File: src/rtl/seq_tail_light_controller.sv
// seq_tail_light_controller
// Sequential (Mustang-style) turn pattern over LAMPS lamps per side, paced by a
// STEP_DIV-clock prescaler, with brake blended onto the non-sequencing side.
// Optional feature macro: HAZARD_EN (hazard input sequences both sides in lockstep).
module seq_tail_light_controller #(
    parameter int unsigned LAMPS    = 3,
    parameter int unsigned STEP_DIV = 4
) (
    input  logic             clk,
    input  logic             rst_n,
    input  logic             brake,
    input  logic             turn_right,
    input  logic             turn_left,
    input  logic             hazard,
    output logic [LAMPS-1:0] right_tail_light_control,
    output logic [LAMPS-1:0] left_tail_light_control,
    output logic             seq_active
);

    localparam int unsigned PW = (STEP_DIV > 1) ? $clog2(STEP_DIV) : 1;
    localparam int unsigned SW = $clog2(LAMPS + 1);
    localparam logic [PW-1:0] PRESC_LAST = PW'(STEP_DIV - 1);
    localparam logic [SW-1:0] STEP_LAST  = SW'(LAMPS);

    typedef enum logic [0:0] {StIdle, StRun} state_e;

    state_e            r_state;
    state_e            w_state_d;
    logic [1:0]        r_set;     // {SEQ_L, SEQ_R} seen at the previous edge
    logic [1:0]        w_set;
    logic [SW-1:0]     r_step;
    logic [SW-1:0]     w_step_d;
    logic [PW-1:0]     r_presc;
    logic [PW-1:0]     w_presc_d;
    logic [LAMPS-1:0]  w_pat;
    logic [LAMPS-1:0]  w_right_d;
    logic [LAMPS-1:0]  w_left_d;
    logic              w_active_d;
    logic              w_one_turn;

    assign w_one_turn = turn_right ^ turn_left;

`ifdef HAZARD_EN
    assign w_set = hazard ? 2'b11 : {turn_left & w_one_turn, turn_right & w_one_turn};
`else
    logic w_unused_hazard;
    assign w_unused_hazard = hazard;
    assign w_set = {turn_left & w_one_turn, turn_right & w_one_turn};
`endif

    // State, shared step/prescaler and registered outputs.
    always_ff @(posedge clk or negedge rst_n) begin
        if (!rst_n) begin
            r_state                  <= StIdle;
            r_set                    <= 2'b00;
            r_step                   <= '0;
            r_presc                  <= '0;
            right_tail_light_control <= '0;
            left_tail_light_control  <= '0;
            seq_active               <= 1'b0;
        end else begin
            r_state                  <= w_state_d;
            r_set                    <= w_set;
            r_step                   <= w_step_d;
            r_presc                  <= w_presc_d;
            right_tail_light_control <= w_right_d;
            left_tail_light_control  <= w_left_d;
            seq_active               <= w_active_d;
        end
    end

    // Next state: restart on entry or on a change of the sequencing set.
    always_comb begin
        w_state_d = r_state;
        w_step_d  = r_step;
        w_presc_d = r_presc;
        if (w_set == 2'b00) begin
            w_state_d = StIdle;
            w_step_d  = '0;
            w_presc_d = '0;
        end else if (r_state == StIdle || w_set != r_set) begin
            w_state_d = StRun;
            w_step_d  = SW'(1);
            w_presc_d = '0;
        end else if (r_presc == PRESC_LAST) begin
            w_presc_d = '0;
            w_step_d  = (r_step == STEP_LAST) ? '0 : r_step + SW'(1);
        end else begin
            w_presc_d = r_presc + PW'(1);
        end
    end

    // Outputs: thermometer pattern on sequencing sides, brake value elsewhere.
    always_comb begin
        w_pat = '0;
        for (int i = 0; i < int'(LAMPS); i++) begin
            w_pat[i] = (i < int'(w_step_d));
        end
        w_right_d  = w_set[0] ? w_pat : {LAMPS{brake}};
        w_left_d   = w_set[1] ? w_pat : {LAMPS{brake}};
        w_active_d = (w_state_d == StRun);
    end

endmodule

File: config.mk
export PLATFORM = asap7
export DESIGN_NAME = seq_tail_light_controller
export DESIGN_NICKNAME = d
export VERILOG_FILES = /design/src/rtl/seq_tail_light_controller.sv
export SDC_FILE = /design/constraint.sdc
export NUM_CORES = 1
export LEC_CHECK = 0
export BUFFER_PORTS_ARGS = -buffer_cell BUFx4_ASAP7_75t_R
export CAP_MARGIN = 20
export CORE_AREA = 1.5 1.5 6 6.2
export CORNER = BC
export DETAILED_ROUTE_END_ITERATION = 12
export DIE_AREA = 0 0 7.5 7.7
export GPL_TIMING_DRIVEN = 0
export PLACE_DENSITY = 0.71
export SLEW_MARGIN = 20
export SYNTH_ARGS = -nofsm -noshare
export SYNTH_HDL_FRONTEND = slang
export SYNTH_SLANG_ARGS = --single-unit
File: constraint.sdc
# times in ps, capacitances in fF
create_clock -name clk -period 480 [get_ports clk]
set_input_delay 24 -clock clk [delete_from_list [all_inputs] [get_ports clk]]
set_output_delay 24 -clock clk [all_outputs]
set_load 2 [all_outputs]
# Yosys cells after proc, flatten, opt, wreduce, memory -nomap -nowiden
# Index checks and enable logic that the tools add are counted.
dict set report word_totals {
  ff_bits 13
  inputBits 6
  out_inout_bits 7
  elab_cells 32
}
dict set report classes {
  addsub 2
  magnitude_cmp 3
  n_eq_ne 3
  mux 11
  n_bitwise 4
  reduce_logical 3
}
# operator count
set ops {}
lappend ops {{$mux 2} 7}
lappend ops {{$mux 3} 2}
lappend ops {{$add 2x1->2 const B} 2}
lappend ops {{$eq 2x2->1 const B} 2}
lappend ops {{$lt 1x2->1 const A} 2}
lappend ops {{$and 1x1->1} 2}
lappend ops {{$logic_not 2->1} 1}
lappend ops {{$lt 2x2->1 const A} 1}
lappend ops {{$mux 1} 2}
lappend ops {{$ne 2x2->1} 1}
lappend ops {{$reduce_bool 2->1} 1}
lappend ops {{$logic_or 1x1->1} 1}
lappend ops {{$not 1->1} 1}
lappend ops {{$xor 1x1->1} 1}

# Depth between registers and ports, before layout
# Gate-level depths: netlist (run 1).
dict set report depth {
  ltp_word 8
  ltp_mapped 5
  ltp_nobuf 4
}

# Least setup slack after synthesis (run 1)
# Ideal clock, no wire load.
dict set report synth_timing {
  path_type {reg2reg}
  from {reg r_presc[0]}
  to {reg right_tail_light_control[0]}
  setup_time_ps 14.7
  arrival_ps 142.6
  required_ps 465.3
  slack_ps 322.6
  path_stages_with_launch 6
  path_buffers 1
  period_less_slack_ps 157.4
  path_cell_list {DFFASRHQNx1 > OR3x1 > XNOR2x1 > AOI211x1 > BUFx6f > OA31x2}
}
dict set report synth_between {
  elab_chain_cells 6
}
# item line
set synth_rtl {}
lappend synth_rtl {{start, declared} 33} ;# logic [PW-1:0] r_presc;
lappend synth_rtl {{start signal, assigned} 65} ;# r_presc <= w_presc_d;
lappend synth_rtl {{$eq 2x2->1} 85} ;# end else if (r_presc == PRESC_LAST) begin
lappend synth_rtl {{$mux 2} 85}
lappend synth_rtl {{$mux 2} 81} ;# end else if (r_state == StIdle || w_set != r_set) begin
lappend synth_rtl {{$mux 2} 77} ;# if (w_set == 2'b00) begin
lappend synth_rtl {{$lt 1x2->1} 97} ;# w_pat[i] = (i < int'(w_step_d));
lappend synth_rtl {{$mux 3} 99} ;# w_right_d = w_set[0] ? w_pat : {LAMPS{brake}};
lappend synth_rtl {{via w_right_d[0]} 36} ;# logic [LAMPS-1:0] w_right_d;
lappend synth_rtl {{end signal, assigned} 66} ;# right_tail_light_control <= w_right_d;
lappend synth_rtl {{end, declared} 15} ;# output logic [LAMPS-1:0] right_tail_light_control,
# The timed path passes the listed nets, and every way through them passes these cells.
# A chain may end at the register's enable or synchronous reset.

# Worst setup path after layout (run 1)
dict set report layout_timing {
  from {reg r_presc[0]}
  to {reg left_tail_light_control[0]}
}
dict set report layout_between {
  elab_chain_cells 6
}
# item line
set layout_rtl {}
lappend layout_rtl {{$eq 2x2->1} 85}
lappend layout_rtl {{$mux 2} 85}
lappend layout_rtl {{$mux 2} 81}
lappend layout_rtl {{$mux 2} 77}
lappend layout_rtl {{$lt 1x2->1} 97}
lappend layout_rtl {{$mux 3} 100} ;# w_left_d = w_set[1] ? w_pat : {LAMPS{brake}};
lappend layout_rtl {{via w_left_d[0]} 37} ;# logic [LAMPS-1:0] w_left_d;
lappend layout_rtl {{end signal, assigned} 67} ;# left_tail_light_control <= w_left_d;
lappend layout_rtl {{end, declared} 16} ;# output logic [LAMPS-1:0] left_tail_light_control,
# The timed path passes the listed nets, and every way through them passes these cells.

==> results of run 1 <==
==> cells by family (layout without fill, tap and decap cells) <==
group | after synthesis | in the layout | synth area share
AOI/OAI and AO/OA | 13 | 13 | 0.212
xor gates and xnor gates | 3 | 3 | 0.0530
buffers and inverters | 14 | 30 | 0.0779
DFF | 13 | 13 | 0.526
other | 1 | 13 | 0.00467
and+or+nand+nor | 13 | 13 | 0.126
==> worst paths after layout <==
path / endpoint / slack, ps / cells past startpoint
min: r_step[0] / 5 / 2
max in group asynchronous: right_tail_light_control[0] / 463 / 2
min reg2reg: r_presc[0] / 59 / 1
min in group clk: left_tail_light_control[2] / 23 / 3
max: left_tail_light_control[0] / 313 / 5
max reg2reg: left_tail_light_control[0] / 313 / 5
==> metal layers <==
layer | track usage | part of all wire | vias up
M2 | 0.0613 | 0.35 | 317
M3 | 0.0690 | 0.51 | 20
M1 | - | - | 225
M6 | 0 | 0 | 0
M4 | 0.0162 | 0.097 | 6
M5 | 0.00957 | 0.022 | 0
M7 | 0 | 0 | -
==> stage by stage <==
step           hold WS [ps]  setup slack [ps]  total power [mW]   util
6_report               4.55               313            0.0723  0.636
2_1_floorplan          7.10               323            0.0432      -
4_1_cts                4.65               313            0.0725  0.636
3_5_place_dp           33.7               317            0.0492  0.617
5_1_grt                4.71               309            0.0745  0.636
3_3_place_gp           33.5               318            0.0490  0.617
==> flip-flops by register name (all words and copies together) (netlist names) <==
| register | flops |
|---|---|
| left_tail_light_control | 3 |
| right_tail_light_control | 3 |
| r_presc | 2 |
| r_set | 2 |
| r_step | 2 |
| r_state | 1 |
==> final cells by class <==
class                           count  area [um^2]
Timing Repair Buffer               12         1.20
Fill cell                         107         7.06
Sequential cell                    13         4.93
Clock buffer                        4        0.292
Tie cell                           13        0.569
Inverter                           13        0.583
Multi-Input combinational cell     29         3.66
Buffer                              1        0.146
Tap cell                           32        0.933
==> repair_timing <==
action	in CTS	in global routing
hold buffers	1	0
endpoints found under the setup margin	0	0
hold endpoints to repair	13	0
==> cell usage in the layout, fill, tap and decap left out <==
| cell | instances |
|---|---|
| AND2x2 | 5 |
| OR3x1 | 2 |
| INVx1 | 12 |
| XOR2x2 | 2 |
| NAND2x1 | 3 |
| AOI211x1 | 1 |
| OA31x2 | 2 |
| TIEHIx1 | 13 |
| BUFx2 | 5 |
| DFFASRHQNx1 | 13 |
| OAI21x1 | 1 |
| AOI21x1 | 1 |
| INVx2 | 1 |
| BUFx6f | 1 |
| XNOR2x1 | 1 |
| AO31x2 | 3 |
| OR4x1 | 3 |
| AO21x1 | 5 |
| BUFx4 | 11 |
==> power by group <==
part / internal (mW) / switching, mW
Clock: 0.0111 / 0.0127
Sequential: 0.0316 / 0.00142
Combinational: 0.00777 / 0.00776
Total: 0.0504 / 0.0218
==> critical path: stages (launching register included) <==
cell	delay, ps
DFFASRHQNx1	53
OR3x1	30
XNOR2x1	18
AOI211x1	13
BUFx6f	18
OA31x2	20
==> reports/metrics.yaml, run 1 <==
logic_synthesis:
  avgSynthCellArea_um2: 0.164
  syn_area_um2: 9.36
  synthArstFlopShare: 1.00
  yosys_warnings: 1
  yosys-top-cells-count: "DFFASRHQNx1, INVx1, AND2x2, AO21x1"
  syn_inst: 57
  yosysTopAreaCell: "DFFASRHQNx1"
  yosysUniqueCellTypes: 17
  ys_top_cells_by_area: "DFFASRHQNx1, AO31x2, INVx1"
  seq_area_frac_synth: 0.526
  yosysTopAreaCellShare: 0.526
  ys_ff_latch: 13
  yosysMostFrequentCell: "DFFASRHQNx1"
  synth_ff_type: "DFFASRHQNx1"
sta:
  layout_min_cycle_time_ps: 167
  setup_viol: 0
  timing.final.crit_share: 0.347
  skew_ps: 1.80
  setup-tns-final_ps: 0
  fmax_ghz: 6.00
  tightestPinTransition_ps: 34.9
  drv_slew: 0
  slew_headroom: 0.891
  rsz0062_at_grt: "no"
  report.final.hold_viol_count: 0
critical_path:
  cp-end-kind: "flop"
  crit_fanout: 7
  crit_arrival_ps: 184
  crit_type: "flop to flop"
  cp-start-kind: "flop"
  worstPathRequired_ps: 497
  reg2reg_from: "r_presc[0]"
  crit_start: "r_presc[0]"
global_routing:
  grt_max_degree: 14
  first_global_vias: 558
  grt_pass1_wl_um: 246
  grt_overflow: 0
  grt_usage: 0.0322
floorplanning:
  pin_count: 13
  die-area_um2: 57.8
  die_x_um: 7.50
  coreArea_um2: 19.4
  start_util: 0.483
  die_y_um: 7.70
  row_count: 16
route:
  wl_m4_um: 13
  wirelength_um: 134
  wl_per_cell_um: 1.15
  wl_m3_um: 69
  drt-m2-wl_um: 47
  final_antenna_net_count: 0
  drt-initial-drc-count: 8
  vias_per_cell: 4.85
  vias: 568
  first_pass_iters: 2
  drc: 0
final_layout:
  area_growth_syn_to_layout_pct: 31.5
  drive_gt1_frac: 0.353
  stdcell_area_um2: 12.3
  diodes: 0
  fin_cells: 117
  num-nets-final: 92
run:
  drv_cap: 0
cts:
  clock_latency_ps: 30
  root_buffer: "BUFx2"
  cts_buffers: 3
  cts.sink_count: 13
  path_clk_slew_ps: 17
  cts_max_level: 1
  cts_max_path_buffers: 2
  cts_resized: 0
  post-cts-setup-buffers: 0
  cts_tree: "done"
placement:
  gp_congestion: 0.494
  port_buffers: 11
  dp.cells: 112
  hpwl_um: 112
  placed_cell_area_um2: 11.9
power_and_ir_drop:
  leakagePower_nw: 5.10
  power.density_nw_per_um2: 5870
  vdd_drop_max_v: 0.00234
outcome:
  status: "complete, no violations"
min_path:
  min_path_type: "primary input to async pin"
Note: power is estimated with default switching activity, not from simulation.
==> run 2: changes to the inputs <==
--- a/config.mk
+++ b/config.mk
@@ -5,12 +5,13 @@
 export SDC_FILE = /design/constraint.sdc
 export NUM_CORES = 1
 export LEC_CHECK = 0
+export ABC_AREA = 1
 export BUFFER_PORTS_ARGS = -buffer_cell BUFx4_ASAP7_75t_R
 export CAP_MARGIN = 20
-export CORE_AREA = 1.5 1.5 6 6.2
+export CORE_AREA = 1.5 1.5 6.1 6.3
 export CORNER = BC
 export DETAILED_ROUTE_END_ITERATION = 12
-export DIE_AREA = 0 0 7.5 7.7
+export DIE_AREA = 0 0 7.6 7.8
 export GPL_TIMING_DRIVEN = 0
 export PLACE_DENSITY = 0.71
 export SLEW_MARGIN = 20
==> constraint.sdc (replaced) <==
# times in ps, capacitances in fF
create_clock -name clk -period 160 [get_ports clk]
set_input_delay 8 -clock clk [delete_from_list [all_inputs] [get_ports clk]]
set_output_delay 8 -clock clk [all_outputs]
set_load 2 [all_outputs]
==> run 2 against run 1 <==
Synthesized area up 5.3%. Utilization down 0.74 points. First-iteration DRC count down 75%.
==> reports/metrics.yaml, run 2 <==
min_path:
  hold_end: "left_tail_light_control[0]"
  min_path_type: "primary input to flop"
  min_from: "brake"
  hold_depth: 3
cts:
  cts.sink_count: 13
  post-cts-setup-buffers: 0
  cts_resized: 0
  cts_max_level: 1
  cts_buffers: 3
  root_buffer: "BUFx2"
  path_clk_slew_ps: 17
  cts_max_path_buffers: 2
  cts_tree: "done"
  clock_latency_ps: 30
power_and_ir_drop:
  vdd_drop_max_v: 0.00512
  leakagePower_nw: 5.64
  p_total_mw: 0.228
  power.density_nw_per_um2: 17500
critical_path:
  worstPathRequired_ps: 177
  worstSetupPathDepth: 7
  path_buf_inv: 2
  path_delay_family: "flip-flops"
  crit_arrival_ps: 172
  crit_fanout: 3
  cp-start-kind: "flop"
  worst_path_largest_cell_delay_ps: 50
  reg2reg_from: "r_presc[0]"
  crit_type: "flop to flop"
  reg2reg_to: "right_tail_light_control[2]"
  cp-end-kind: "flop"
  rrSetupSlack_ps: 5
  crit_start: "r_presc[0]"
  reg2regPathDepth: 7
  cpMaxStageDelayCell: "DFFASRHQNx1"
  path_cells: "NOR2x1 > INVx2 > NOR2x1 > XOR2x2 > INVx2 > NAND3x1 > OAI21x1"
placement:
  port_buffers: 11
  dp_slack_ps: 9.28
  gp_congestion: 0.474
  hpwl_um: 109
floorplanning:
  row_count: 17
  start_util: 0.473
  coreArea_um2: 20.8
  die_x_um: 7.60
  die_y_um: 7.80
  die-area_um2: 59.3
  pin_count: 13
final_layout:
  diodes: 0
  area_growth_syn_to_layout_pct: 32.7
  reg.largest.list: "left_tail_light_control: 3 flops, right_tail_light_control: 3 flops"
  drive_gt1_frac: 0.387
  layout_common_cells: "INVx1, DFFASRHQNx1, TIEHIx1, BUFx4, BUFx2"
  num-nets-final: 100
logic_synthesis:
  yosysTopAreaCell: "DFFASRHQNx1"
  yosysTopAreaCellShare: 0.500
  ys_ff_latch: 13
  yosys-top-cells-count: "DFFASRHQNx1, INVx1, NAND2x1, OAI21x1, NOR2x2"
  synth_ff_type: "DFFASRHQNx1"
  syn_inst: 62
  avgSynthCellArea_um2: 0.159
  synthArstFlopShare: 1.00
  syn_area_um2: 9.86
  seq_area_frac_synth: 0.500
  yosysUniqueCellTypes: 19
  ys_top_cells_by_area: "DFFASRHQNx1, OAI21x1, NOR2x2"
  yosys_warnings: 1
sta:
  report.final.hold_viol_count: 0
  rsz0062_at_grt: "no"
  setup-tns-final_ps: 0
  layout_min_cycle_time_ps: 155
  drv_slew: 0
  slew_headroom: 0.874
  setup_viol: 0
  timing.final.crit_share: 0.967
  skew_ps: 1.97
  fmax_ghz: 6.46
  fin_ws_ps: 5.22
  tightestPinTransition_ps: 40.4
route:
  first_pass_iters: 2
  wirelength_um: 134
  vias_per_cell: 4.36
  final_antenna_net_count: 0
  drt-initial-drc-count: 2
  drc: 0
  vias: 554
  wl_per_cell_um: 1.06
global_routing:
  grt_overflow: 0
  grt_usage: 0.0307
  grt_max_degree: 14
  first_global_vias: 554
  grt_pass1_wl_um: 225
outcome:
  status: "complete, no violations"
run:
  drv_cap: 0
[run 2: power breakdown]
| group | switching, mW | leakage (nW) | internal, mW |
|---|---|---|---|
| registers | 0.00316 | 1.45 | 0.0944 |
| logic | 0.0333 | 4.01 | 0.0250 |
| clock network | 0.0392 | 0.174 | 0.0332 |
[run 2: timing repair]
item                                    CTS  global route
hold buffers                              4             0
endpoints found under the hold margin    15             0
endpoints found under the setup margin    0             0
[run 2: how the worst max path moves through the flow]
| stage | endpoint | slack [ps] |
|---|---|---|
| after CTS | right_tail_light_control[2] | 5 |
| after detailed placement | right_tail_light_control[2] | 9 |
| after floorplan | left_tail_light_control[2] | 15 |
| after global placement | left_tail_light_control[2] | 10 |
| final | right_tail_light_control[2] | 5 |
| after global routing | right_tail_light_control[2] | 0.8 |
[run 2: cell families after synthesis]
kind of cell	after synthesis	share of synthesized area
AO/OA/AOI/OAI	8	0.105
XOR/XNOR	2	0.0325
buffers and inverters	17	0.0858
flip-flops	13	0.500
other	1	0.00444
AND/OR/NAND/NOR	21	0.272
[run 2: per-layer routing]
layer,wire (um),vias up,GRT usage
M5,9,0,0.0188
M2,50,300,0.0618
M3,66,19,0.0584
M4,7,7,0.0124
M7,0,-,0
M1,-,228,-
M6,0,0,0
[run 2: final cells by class]
class,instances,area (um^2)
Clock buffer,4,0.292
Fill cell,106,7.74
Inverter,17,0.846
Multi-Input combinational cell,31,4.04
Sequential cell,13,4.93
Tap cell,34,0.991
Tie cell,13,0.569
Timing Repair Buffer,15,1.41
[run 2: worst register-to-register path, delay by kind of cell, from the launching register on]
family                    cells  stage delay (ps)
AOI/OAI and AO/OA             1               11
xor gates and xnor gates      1               23
buffers and inverters         2               20
DFF                           1               50
and+or+nand+nor               3               37
[run 2: metrics by stage]
step | util | instances | hold slack (ps) | cell area, um^2
2_1_floorplan | - | 74 | -8.90 | 10.4
3_3_place_gp | 0.600 | 119 | 17.6 | 12.5
3_5_place_dp | 0.600 | 119 | 17.7 | 12.5
4_1_cts | 0.628 | 127 | 1.55 | 13.1
5_1_grt | 0.628 | 127 | 1.61 | 13.1
6_report | 0.628 | 127 | 2.06 | 13.1
==> run 3: changes to the inputs <==
--- a/config.mk
+++ b/config.mk
@@ -10,6 +10,7 @@
 export CAP_MARGIN = 20
 export CORE_AREA = 1.5 1.5 6.1 6.3
 export CORNER = BC
+export CTS_BUF_LIST = BUFx4_ASAP7_75t_R
 export DETAILED_ROUTE_END_ITERATION = 12
 export DIE_AREA = 0 0 7.6 7.8
 export GPL_TIMING_DRIVEN = 0
==> run 3 against run 2 <==
Sequential share of layout area shrank 0.74 points. Maximum frequency decreased by 0.17%. Non-clock buffer count is 2 higher. Setup slack got worse by 0.26 ps. Worst hold slack got worse by 0.87 ps. First-iteration DRC count unchanged. Combinational power up 2%. Final cell count grew 1.6%. Total power is 12% higher. Count of clock-buffer cells in the layout is the same. Largest cell class unchanged.
==> reports/metrics.yaml, run 3 (synthesis results as in run 2) <==
cts:
  cts_resized: 0
  clock_latency_ps: 36
  cts_max_level: 1
  cts.sink_count: 13
  path_clk_slew_ps: 13
  cts_buffers: 3
  cts_max_path_buffers: 2
  root_buffer: "BUFx4"
  cts_tree: "done"
route:
  wl_per_cell_um: 1.09
  drt-m2-wl_um: 53
  final_antenna_net_count: 0
  vias: 570
  first_pass_iters: 2
  drt-initial-drc-count: 2
  wl_m3_um: 69
  wirelength_um: 141
  vias_per_cell: 4.42
  wl_m4_um: 7
  drc: 0
sta:
  slew_headroom: 0.873
  layout_min_cycle_time_ps: 155
  setup-tns-final_ps: 0
  rsz0062_at_grt: "no"
  tightestPinTransition_ps: 40.6
  timing.final.crit_share: 0.969
  fmax_ghz: 6.45
  whs_ps: 1.19
  skew_ps: 1.23
  drv_slew: 0
  setup_viol: 0
  report.final.hold_viol_count: 0
final_layout:
  final_util: 0.641
  reg.largest.list: "left_tail_light_control: 3 flops, right_tail_light_control: 3 flops"
  layout_common_cells: "BUFx4, INVx1, DFFASRHQNx1, TIEHIx1"
  fillCellCount: 106
  diodes: 0
  layout_commonest_cell: "BUFx4"
  fin_cells: 129
  area_growth_syn_to_layout_pct: 35.4
  num-nets-final: 102
  drive_gt1_frac: 0.400
critical_path:
  path_cells: "NOR2x1 > INVx2 > NOR2x1 > XOR2x2 > INVx2 > NAND3x1 > OAI21x1"
  reg2reg_from: "r_presc[0]"
  reg2reg_to: "right_tail_light_control[2]"
  cp-start-kind: "flop"
  rrSetupSlack_ps: 5
  crit_fanout: 3
  crit_type: "flop to flop"
  cp-end-kind: "flop"
  reg2regPathDepth: 7
  endpoint: "right_tail_light_control[2]"
  crit_arrival_ps: 178
  crit_start: "r_presc[0]"
  worstPathRequired_ps: 183
  cpMaxStageDelayCell: "DFFASRHQNx1"
  worst_path_largest_cell_delay_ps: 49
min_path:
  min_path_type: "primary input to async pin"
placement:
  dp.cells: 119
  port_buffers: 11
  hpwl_um: 109
  gp_congestion: 0.474
outcome:
  status: "complete, no violations"
global_routing:
  first_global_vias: 580
  grt_max_degree: 14
  grt_usage: 0.0327
  grt_overflow: 0
  grt_pass1_wl_um: 241
power_and_ir_drop:
  vdd_drop_max_v: 0.00650
  power.density_nw_per_um2: 19200
  leakagePower_nw: 5.85
floorplanning:
  start_util: 0.473
  pin_count: 13
  row_count: 17
  coreArea_um2: 20.8
  die_y_um: 7.80
  die-area_um2: 59.3
  die_x_um: 7.60
run:
  drv_cap: 0
run 3: changes by cell type in the layout (fill, tap and decap cells not counted), sizes merged:
cell and change:
BUF +2
run 3: worst min-delay path by stage:
stage	start	endpoint	slack, ps	depth (start not counted)
global placement	rst_n	r_presc[1]	18	1
floorplan	rst_n	left_tail_light_control[0]	-9	0
detailed placement	rst_n	r_presc[1]	18	1
global route	rst_n	r_presc[1]	3	3
CTS	rst_n	r_presc[1]	1	3
finish	rst_n	r_presc[1]	1	3
run 3: layout make-up:
cell class / instances / area [um^2] / area share
Inverter: 17 / 0.846 / 0.0634
Clock buffer: 4 / 0.408 / 0.0306
Tie cell: 13 / 0.569 / 0.0426
Tap cell: 34 / 0.991 / 0.0743
Multi-Input combinational cell: 31 / 4.04 / 0.303
Sequential cell: 13 / 4.93 / 0.369
Timing Repair Buffer: 17 / 1.56 / 0.117
run 3: worst max-delay path: cells and delay by family, from the launching register on:
family | cells | cell delay, ps
DFF | 1 | 49
xor gates and xnor gates | 1 | 23
AOI/OAI and AO/OA | 1 | 11
and+or+nand+nor | 3 | 37
buffers and inverters | 2 | 20
run 3: timing repair:
action                                 4_1_cts  5_1_grt
hold buffers                                 6        0
endpoints found under the hold margin       21        0
setup buffers                                0        0
run 3: through the flow:
step	cell area, um^2	worst slack (ps)	power [mW]
detailed placement	12.5	9.28	0.157
finish	13.3	4.96	0.257
CTS	13.3	5.46	0.258
global route	13.3	0.548	0.265
global placement	12.5	10.2	0.156
floorplan	10.4	14.8	0.138
run 3: power breakdown:
group	internal [mW]	switching [mW]	total (mW)
sequential	0.0948	0.00315	0.0980
combinational	0.0258	0.0337	0.0595
clock	0.0594	0.0399	0.0993
run 3: metal layers:
metal | up-vias | share of wire | track usage
M7 | - | 0 | 0
M6 | 0 | 0 | 0
M5 | 0 | 0.071 | 0.0224
M4 | 12 | 0.050 | 0.0124
M3 | 24 | 0.49 | 0.0638
M2 | 302 | 0.38 | 0.0630
M1 | 232 | - | -
